$ cat src/rtl/result_pkg.sv
// result_pkg: shared constants and state encoding for result_reporter.
// Ports: none (package only).
package result_pkg;

    localparam int RESULT_WIDTH = 40;
    localparam int BITCNT_WIDTH = 6;

    typedef enum logic {
        ARMED    = 1'b0,
        CAPTURED = 1'b1
    } state_t;

endpackage

$ cat src/rtl/sync_edge.sv
// sync_edge: multi-FF synchronizer for one async pin plus edge detect.
// Ports: clk, reset (sync, active high), din (async pin);
//        level (synchronized pin), rise / fall (one-cycle edge pulses).
module sync_edge #(
    parameter int   STAGES    = 2,
    parameter logic RESET_VAL = 1'b0
) (
    input  logic clk,
    input  logic reset,
    input  logic din,
    output logic level,
    output logic rise,
    output logic fall
);

    // STAGES must be at least 2 for metastability settling.
    logic [STAGES-1:0] sync_q;
    logic              dly_q;

    always_ff @(posedge clk) begin
        if (reset) begin
            sync_q <= {STAGES{RESET_VAL}};
            dly_q  <= RESET_VAL;
        end else begin
            sync_q <= {sync_q[STAGES-2:0], din};
            dly_q  <= sync_q[STAGES-1];
        end
    end

    assign level = sync_q[STAGES-1];
    assign rise  = level & ~dly_q;
    assign fall  = ~level & dly_q;

endmodule

$ cat src/rtl/result_reporter.sv
// result_reporter: captures the first winning result, holds the core
// stopped and shifts the result out over a daisy-chained SPI link.
// Ports: clk, reset (sync, active high); sck_in, sdi_in, cs_n_in (SPI pins,
//        async); success, nonce, match_flags (from shapool);
//        sdo_out (to downstream device), ready, core_run.
module result_reporter
    import result_pkg::*;
#(
    parameter int NONCE_WIDTH = 32,
    parameter int FLAGS_WIDTH = 8,
    parameter int SYNC_STAGES = 2
) (
    input  logic                   clk,
    input  logic                   reset,
    input  logic                   sck_in,
    input  logic                   sdi_in,
    input  logic                   cs_n_in,
    input  logic                   success,
    input  logic [NONCE_WIDTH-1:0] nonce,
    input  logic [FLAGS_WIDTH-1:0] match_flags,
    output logic                   sdo_out,
    output logic                   ready,
    output logic                   core_run
);

    localparam int W = NONCE_WIDTH + FLAGS_WIDTH;
    localparam logic [BITCNT_WIDTH-1:0] FULL_CNT =
        BITCNT_WIDTH'(W);

    logic sck_rise;
    logic cs_level;
    logic cs_rise;
    logic cs_fall;
    logic sdi_sync;
    logic [1:0] sck_other_unused;
    logic [1:0] sdi_edges_unused;

    sync_edge #(
        .STAGES   (SYNC_STAGES),
        .RESET_VAL(1'b0)
    ) u_sck (
        .clk  (clk),
        .reset(reset),
        .din  (sck_in),
        .level(sck_other_unused[0]),
        .rise (sck_rise),
        .fall (sck_other_unused[1])
    );

    sync_edge #(
        .STAGES   (SYNC_STAGES),
        .RESET_VAL(1'b1)
    ) u_cs (
        .clk  (clk),
        .reset(reset),
        .din  (cs_n_in),
        .level(cs_level),
        .rise (cs_rise),
        .fall (cs_fall)
    );

    sync_edge #(
        .STAGES   (SYNC_STAGES),
        .RESET_VAL(1'b0)
    ) u_sdi (
        .clk  (clk),
        .reset(reset),
        .din  (sdi_in),
        .level(sdi_sync),
        .rise (sdi_edges_unused[0]),
        .fall (sdi_edges_unused[1])
    );

    state_t                  state_q;
    logic [W-1:0]            result_q;
    logic [W-1:0]            shreg_q;
    logic [BITCNT_WIDTH-1:0] bitcnt_q;
    logic                    loaded_q;
    logic                    ready_q;
    logic                    core_run_q;
    logic                    sdo_q;

    logic shift_en;
    logic release_en;

    // A cs_n fall on the same cycle as an sck rise drops the sck edge.
    assign shift_en   = sck_rise & ~cs_level & ~cs_fall;
    // Only a transaction that began with a loaded result and clocked
    // out every bit may release the core.
    assign release_en = cs_rise & loaded_q & (bitcnt_q >= FULL_CNT);

    always_ff @(posedge clk) begin
        if (reset) begin
            state_q    <= ARMED;
            result_q   <= '0;
            shreg_q    <= '0;
            bitcnt_q   <= '0;
            loaded_q   <= 1'b0;
            ready_q    <= 1'b0;
            core_run_q <= 1'b1;
            sdo_q      <= 1'b0;
        end else begin
            // loaded_q implies CAPTURED, so these never collide.
            if (state_q == ARMED && success) begin
                state_q  <= CAPTURED;
                result_q <= {match_flags, nonce};
            end else if (release_en) begin
                state_q  <= ARMED;
            end

            unique case (1'b1)
                cs_fall: begin
                    shreg_q  <= (state_q == CAPTURED) ? result_q : '0;
                    loaded_q <= (state_q == CAPTURED);
                    bitcnt_q <= '0;
                end
                shift_en: begin
                    shreg_q <= {shreg_q[W-2:0], sdi_sync};
                    if (bitcnt_q != '1)
                        bitcnt_q <= bitcnt_q + 1'b1;
                end
                release_en: begin
                    loaded_q <= 1'b0;
                end
                default: ;
            endcase

            ready_q    <= (state_q == CAPTURED);
            core_run_q <= (state_q == ARMED);
            sdo_q      <= shreg_q[W-1];
        end
    end

    assign sdo_out  = sdo_q;
    assign ready    = ready_q;
    assign core_run = core_run_q;

endmodule

$ cat config.mk
export PLATFORM = asap7
export DESIGN_NAME = result_reporter
export DESIGN_NICKNAME = d
export VERILOG_FILES = /design/src/rtl/result_pkg.sv /design/src/rtl/sync_edge.sv /design/src/rtl/result_reporter.sv
export SDC_FILE = /design/constraint.sdc
export NUM_CORES = 1
export LEC_CHECK = 0
export BUFFER_PORTS_ARGS = -buffer_cell BUFx2_ASAP7_75t_R
export CORE_UTILIZATION = 30
export CORNER = TC
export CTS_CLUSTER_SIZE = 40
export DETAILED_ROUTE_END_ITERATION = 12
export PLACE_DENSITY = 0.46
export SYNTH_ARGS = -nofsm -noshare
export SYNTH_HDL_FRONTEND = slang
export SYNTH_SLANG_ARGS = --single-unit
$ cat constraint.sdc
# times in ps, capacitances in fF
create_clock -name clk -period 410 [get_ports clk]
set_input_delay 82 -clock clk [delete_from_list [all_inputs] [get_ports clk]]
set_output_delay 82 -clock clk [all_outputs]
set_load 5 [all_outputs]
Word level (Yosys, flattened, before mapping)
Index checks and enable logic that the tools add are counted.

storage, ports and cells
  flip-flop bits (word level) = 99
  input port bits = 46
  output and inout bits = 3
  logic and storage cells = 41

operators by class
  add/subtract/negate cells = 1
  order comparisons = 1
  equal/unequal tests = 2
  multiplexer cells = 7
  bitwise logic cells = 12
  reduce and logical (&&, ||, !) cells = 5

operators with widths
  cell                                                    number
  case mux 40 bit (2 select lines)                        1
  two-way mux 40 bit                                      1
  case mux 6 bit (2 select lines)                         1
  AND 1 bit                                               7
  adder 6 x 1 -> 6 bit (second input constant)            1
  >= comparator 6 bit (second input constant)             1
  two-way mux 6 bit                                       1
  inequality test 6 bit (second input constant)           1
  nonzero test 2 bit                                      3
  inverter 1 bit                                          5
  two-way mux 1 bit                                       2
  inequality test 2 x 1 -> 1 bit (second input constant)  1
  case mux 1 bit (2 select lines)                         1
  AND reduction 2 bit                                     1
  logical AND 1 bit                                       1

Logic depth before layout (Yosys ltp)
Gate-level depths: netlist (run 1).

  depth after elaboration = 6
  depth in mapped cells = 6
  depth with buffers taken out = 4

Hierarchy
Synthesis (run 1) repeated with hierarchy kept, for this count alone.

second synthesis, totals
  cell total of the unflattened synthesis = 360
  area total of the unflattened synthesis = 56.906 µm²

modules (own cells, without submodules)
  module           instances  cells an instance  area each (µm²)  seq. area each (µm²)
  result_reporter  1          330                52.401           26.536
  sync_edge        3          10                 1.502            0.875

Worst setup path before layout (run 1)
No wires, ideal clock.

  path type = reg2reg
  start point = register u_cs.dly_q
  end point = register shreg_q[10]
  library setup time = 21.2 ps
  data arrival time = 206.1 ps
  required time = 388.8 ps
  slack = 182.8 ps
  cell stages (with the launch flop) = 7
  buffers on the path = 2
  clock period less this slack = 227.2 ps
  cell sequence = DFFHQNx1 AND2x4 AND3x4 BUFx6f BUFx6f AO221x1 AOI21x1

on the way
  word-level cells in the longest chain between the ends = 4
  elaborated cells on any way between the ends = 5
  those cells by class = mux (1); bitwise (3); reduce/logical (1)

RTL lines
  item                                                                           line                    RTL
  start: declaration                                                             sync_edge.sv:18         logic dly_q;
  start signal: assignment                                                       sync_edge.sv:26         dly_q <= sync_q[STAGES-1];
  AND 1 bit (*)                                                                  sync_edge.sv:32         assign fall = ~level & dly_q;
  inverter 1 bit                                                                 result_reporter.sv:87   assign shift_en = sck_rise & ~cs_level & ~cs_fall;
  AND 1 bit                                                                      result_reporter.sv:87
  case mux 40 bit (2 select lines) / nonzero test 2 bit (equally long branches)  --
  end signal: assignment                                                         result_reporter.sv:113  shreg_q <= (state_q == CAPTURED) ? result_q : '0;
  end signal: assignment                                                         result_reporter.sv:118  shreg_q <= {shreg_q[W-2:0], sdi_sync};
  end: declaration                                                               result_reporter.sv:76   logic [W-1:0] shreg_q;

Every way passes the cells marked *; elsewhere a longest branch is shown, timed or not.
A chain may end at the register's enable or synchronous reset.

Worst setup path in the final report (run 1)
  start point = register u_cs.dly_q
  end point = register shreg_q[30]

The elaborated chain is that of the path after synthesis.

==> flow_summary_export.csv, run 1 <==
group,metric,value,unit
run_status,status,"completed",
critical_path,cp_slowest_stage_delay,73,ps
global_route,grtUsageTotal,5.13,%
critical_path,endpoint_kind,"flop",
floorplanning,dieArea,264,µm²
cells_and_area,design_area,66.5,µm²
cells_and_area,regArea,28.9,µm²
flow_run,drv_cap,0,
timing,whs,30.9,ps
synth,synthCells,401,
clock_network,cts_resized,0,
cells_and_area,finalNonFillerCells,540,
cells_and_area,post-route-util,33.4,%
global_route,grt_pass1_wl,1.74,mm
floorplanning,ioPinCount,49,
synth,syn_area,60.9,µm²
global_route,grt_pass1_vias,3705,
timing,fin_crit_sh,78.1,%
critical_path,path_class,"flop to flop",
synth,yosysWarnings,1,
drt,final_antenna_net_count,0,
drt,wire_per_inst,1.99,µm
place,gp_congestion,0.509,
synth,avgSynthCellArea,0.152,µm²
synth,yosysUniqueCellTypes,28,
timing,slew_viol_final,0,
pwr,finalPower,554,µW
timing,fmax,3120,MHz
place,portBuffers,48,
timing,fin_worst_skew,4.33,ps
critical_path,worstSetupStartpointType,"flop",
clock_network,cts_buffer_depth,2,
critical_path,crit_slowest_cell,"BUFx3",
place,dp.cells,524,
clock_network,cts_tree,"done",
place,dpl_cell_area,64.7,µm²
cells_and_area,nNetsFinal,477,
synth,synth.yosys.seq_area_share,47.4,%
drt,viasPerCell,6.96,
drt,dr.pass1.iters,3,
place,dp_hpwl,638,µm
drt,route.m4.wl,66,µm
timing,fin_tns_setup,0,ps
cells_and_area,synthToLayoutAreaGrowth,9.29,%
clock_network,hold_buffers,0,
pwr,ir_drop,2210,µV
global_route,grt_overflow,0,
clock_network,cts-root-buf,"BUFx4",
cells_and_area,antennaDiodeCount,0,
clock_network,clk_pin_slew,29,ps
drt,drc_errors,0,
clock_network,clock-sinks,99,
drt,drt-m2-wl,489,µm
floorplanning,die_w,16.2,µm
clock_network,clk_latency,66,ps
clock_network,h-tree-depth,3,
floorplanning,core_area,199,µm²
timing,final-setup-viol-count,0,
timing,worst_pin_slew,156,ps
timing,maxSlewHeadroom,51.2,%
cells_and_area,drive_gt1_share,38.5,%
place,pre_cts_ws,113,ps
timing,hold_viol,0,
pwr,p_leak,52.3,nW
drt,dr_wl_m3,471,µm
timing,rsz0062_at_grt,"no",
timing,min_period,320,ps
floorplanning,fp.dieH,16.2,µm
drt,first_iter_violations,109,
critical_path,crit_required,468,ps
critical_path,crit_chain,"AND2x4 > AND3x4 > NOR2x1 > BUFx3 > AOI221x1",
drt,drt-total-wl,1.08,mm
cells_and_area,fillCellCount,957,
pwr,p_per_area,8330,nW/µm²
critical_path,crit_fanout,49,
clock_network,cts_setup_buffers,0,
cells_and_area,final_cell_mix,"DFFHQNx1, BUFx2, NAND2x1, OA211x2, OR2x2",
global_route,grt_max_degree,54,
floorplanning,num_rows,52,
cells_and_area,mostFrequentLayoutCell,"DFFHQNx1",
timing,finalWorstSetupSlack,90.0,ps
floorplanning,initial_core_util,30.5,%
worst_hold_path,min_path_type,"input pin to flop",
synth,synth_nets,447,
clock_network,cts_inserted_buffers,9,
drt,num_vias,3757,
cells_and_area,multi_input_area,28.0,µm²
critical_path,cp.arrival,378,ps
synth,synth.ff_latch_count,99,
[path summary, 6_finish.rpt]
| kind | start | endpoint | slack (ps) | cells after the start |
|---|---|---|---|---|
| max | u_cs.dly_q$_SDFF_PP1_ | shreg_q[30]$_SDFFE_PP0P_ | 90 | 5 |
| min | sdi_in | u_sdi.sync_q[0]$_SDFF_PP0_ | 31 | 2 |
| max reg2reg | u_cs.dly_q$_SDFF_PP1_ | shreg_q[30]$_SDFFE_PP0P_ | 90 | 5 |
| min reg2reg | u_cs.sync_q[0]$_SDFF_PP1_ | u_cs.sync_q[1]$_SDFF_PP1_ | 43 | 1 |
[power breakdown]
part	switching, mW	internal [mW]
registers	0.0121	0.305
logic	0.0328	0.0344
clock network	0.0996	0.0699
total	0.145	0.409
[layout make-up]
class | instances | area share (%)
clock buffers | 12 | 2.17
multi-input cells | 253 | 42.1
clock inverters | 4 | 0.548
repair buffers | 56 | 6.40
inverters | 12 | 0.876
well taps | 104 | 4.56
flip-flops and latches | 99 | 43.4
[sequential cells by signal, indices dropped and copies added (netlist names)]
signal and flops:
loaded_q 1, u_sdi.sync_q 2, bitcnt_q 6, u_sck.dly_q 1
result_q 40, u_sck.sync_q 2, state_q 1, shreg_q 40
sdo_out 1, ready 1, u_cs.sync_q 2, u_cs.dly_q 1
core_run 1
[synth_stat cells]
| master | number | area, µm² |
|---|---|---|
| DFFHQNx1 | 99 | 28.9 |
| NAND2x1 | 44 | 3.85 |
| OA211x2 | 43 | 5.02 |
| OR2x2 | 42 | 3.67 |
| AOI21x1 | 41 | 4.78 |
| AO221x1 | 39 | 5.69 |
| BUFx2 | 26 | 1.90 |
| BUFx6f | 10 | 1.46 |
| INVx1 | 10 | 0.437 |
| NOR2x1 | 7 | 0.612 |
| AO21x1 | 6 | 0.525 |
| OR3x1 | 6 | 0.525 |
| OR4x1 | 4 | 0.408 |
| AND2x2 | 3 | 0.262 |
| AOI211x1 | 3 | 0.525 |
| OA21x2 | 3 | 0.306 |
| AND4x1 | 2 | 0.204 |
| AOI221x1 | 2 | 0.408 |
| OAI21x1 | 2 | 0.233 |
| AND2x4 | 1 | 0.146 |
| AND3x4 | 1 | 0.204 |
| AND5x1 | 1 | 0.117 |
| AO211x2 | 1 | 0.233 |
| BUFx3 | 1 | 0.0875 |
| INVx2 | 1 | 0.0583 |
| INVx4 | 1 | 0.0875 |
| NOR3x1 | 1 | 0.160 |
| OR5x1 | 1 | 0.117 |
[routing by layer]
metal / share of wire, % / vias up / GRT usage, %
M1: - / 1512 / -
M2: 45 / 2081 / 12.1
M3: 44 / 123 / 9.14
M4: 6.1 / 41 / 1.87
M5: 4.5 / 0 / 2.16
M6: 0 / 0 / 0
M7: 0 / - / 0
[worst max-delay path: cells and delay by family (launching register included)]
family / cells / cell delay, ps
buffers and inverters: 1 / 73
AOI/OAI and AO/OA: 1 / 39
DFF: 1 / 72
and+or+nand+nor: 3 / 102
[kinds of logic after synthesis]
kind of cell	share of synthesized area [%]
simple gates	16.9
flops	47.4
buf+inv	6.61
compound gates	29.1
Note: power is estimated with default switching activity, not from simulation.
==> inputs of run 2 (changes only) <==
clock period = 300 ps   (was 410 ps; I/O delays follow)
==> run 2 against run 1 <==
Against the previous run:
- global-route usage hardly changed
- sequential share of layout area is 0.37 points lower
- first-iteration DRC count is 1.8% lower
- clock power is 43% higher
- sequential cell count stayed put
- combinational power is 37% higher
- via count is 0.32% lower
- cell count is 0.56% higher
- register-to-register slack worse by 53 ps
- critical endpoint is now shreg_q[15]$_SDFFE_PP0P_
- largest power group unchanged
==> flow_summary_export.csv, run 2 (same netlist as run 1, synthesis figures left out) <==
group,metric,value,unit
critical_path,crit_fanout,39,
drt,first_iter_violations,107,
cells_and_area,mostFrequentLayoutCell,"DFFHQNx1",
place,dpl_cell_area,65.2,µm²
timing,final-setup-viol-count,0,
critical_path,reg2reg_from,"u_cs.dly_q$_SDFF_PP1_",
clock_network,hold_buffers,0,
timing,min_period,263,ps
global_route,grt_pass1_vias,3719,
place,pre_cts_ws,50.1,ps
critical_path,endpoint_kind,"flop",
floorplanning,ioPinCount,49,
timing,rsz0062_at_grt,"no",
worst_hold_path,min-delay-start,"sck_in",
cells_and_area,fillCellCount,911,
floorplanning,dieArea,264,µm²
global_route,grt_pass1_wl,1.74,mm
place,portBuffers,48,
worst_hold_path,hold_depth,2,
pwr,ir_drop,3130,µV
critical_path,worstSetupStartpointType,"flop",
cells_and_area,drive_gt1_share,39.0,%
drt,dr.pass1.iters,4,
timing,slew_viol_final,0,
timing,hold_viol,0,
clock_network,cts_buffer_depth,2,
floorplanning,core_area,199,µm²
drt,drt-total-wl,1.07,mm
timing,fin_crit_sh,87.8,%
timing,fin_worst_skew,4.69,ps
clock_network,clock-sinks,99,
drt,route.m4.wl,68,µm
drt,drc_errors,0,
critical_path,reg2reg_to,"shreg_q[15]$_SDFFE_PP0P_",
drt,final_antenna_net_count,0,
drt,dr_wl_m3,478,µm
drt,top_layer,"M5",
cells_and_area,antennaDiodeCount,0,
clock_network,h-tree-depth,3,
critical_path,critPathTopFamily,"simple AND/OR/NAND/NOR gates",
global_route,grt_max_degree,54,
clock_network,cts_setup_buffers,0,
clock_network,cts-root-buf,"BUFx4",
critical_path,cp_num_buf_inv,1,
pwr,p_per_area,11500,nW/µm²
pwr,p_leak,53.5,nW
drt,num_vias,3745,
timing,fin_tns_setup,0,ps
global_route,grt_overflow,0,
timing,finalWorstSetupSlack,36.7,ps
global_route,grtUsageTotal,5.10,%
floorplanning,num_rows,52,
run_status,status,"completed",
critical_path,path_class,"flop to flop",
floorplanning,fp.dieH,16.2,µm
critical_path,rr_worst_depth,5,
drt,wire_per_inst,1.97,µm
critical_path,cp.arrival,315,ps
drt,drt-m2-wl,474,µm
clock_network,cts_resized,0,
timing,whs,8.25,ps
critical_path,cp.depth,5,
worst_hold_path,min_path_type,"input pin to flop",
clock_network,cts_tree,"done",
critical_path,crit_path_end,"shreg_q[15]$_SDFFE_PP0P_",
timing,maxSlewHeadroom,64.0,%
cells_and_area,nNetsFinal,480,
cells_and_area,design_area,67.1,µm²
critical_path,cp_slowest_stage_delay,73,ps
drt,viasPerCell,6.90,
clock_network,clk_pin_slew,30,ps
timing,worst_pin_slew,115,ps
flow_run,drv_cap,0,
critical_path,r2r_slack,37,ps
floorplanning,die_w,16.2,µm
floorplanning,initial_core_util,30.5,%
clock_network,cts_inserted_buffers,9,
clock_network,clk_latency,66,ps
critical_path,crit_required,352,ps
place,dp_hpwl,669,µm
critical_path,crit_chain,"AND2x4 > AND3x4 > NOR2x1 > BUFx6f > AOI21x1",
cells_and_area,final_cell_mix,"DFFHQNx1, BUFx2, NAND2x1, OA211x2, OR2x2",
cells_and_area,synthToLayoutAreaGrowth,10.2,%
critical_path,crit_slowest_cell,"DFFHQNx1",
cells_and_area,top_regs,"result_q (40), shreg_q (40), bitcnt_q (6)",
critical_path,worstSetupStartpoint,"u_cs.dly_q$_SDFF_PP1_",
place,gp_congestion,0.532,
timing,fmax,3800,MHz
pwr,finalPower,769,µW
run 2: metal layers:
layer  up-vias  global-route usage (%)
M1        1518                       -
M2        2032                    12.1
M3         158                    9.10
M4          37                    1.55
M5           0                    2.36
M6           0                       0
M7           -                       0
run 2: cell type report:
type / instances / area [µm²] / share of cell area (%)
well taps: 104 / 3.03 / 4.52
clock buffers: 12 / 1.59 / 2.37
clock inverters: 4 / 0.350 / 0.521
flip-flops and latches: 99 / 28.9 / 43.0
inverters: 12 / 0.583 / 0.869
repair buffers: 59 / 4.69 / 7.00
multi-input cells: 253 / 28.0 / 41.7
run 2: where the power goes:
part	internal [mW]	total (mW)	switching, mW
Combinational	0.0476	0.0922	0.0446
Sequential	0.417	0.434	0.0170
Clock	0.107	0.243	0.136
Total	0.571	0.769	0.198
run 2: worst min-delay path by stage:
stage                                      end  slack (ps)
floorplan            u_cs.sync_q[1]$_SDFF_PP1_          46
global placement     u_cs.sync_q[1]$_SDFF_PP1_          47
detailed placement   u_cs.sync_q[1]$_SDFF_PP1_          47
CTS                 u_sck.sync_q[0]$_SDFF_PP0_           5
global route        u_sdi.sync_q[0]$_SDFF_PP0_           3
finish              u_sck.sync_q[0]$_SDFF_PP0_           8
run 2: stage by stage:
| step | util, % | cells |
|---|---|---|
| after floorplan | - | 401 |
| after global placement | 32.7 | 527 |
| after detailed placement | 32.7 | 527 |
| after CTS | 33.7 | 543 |
| after global routing | 33.7 | 543 |
| final | 33.7 | 543 |
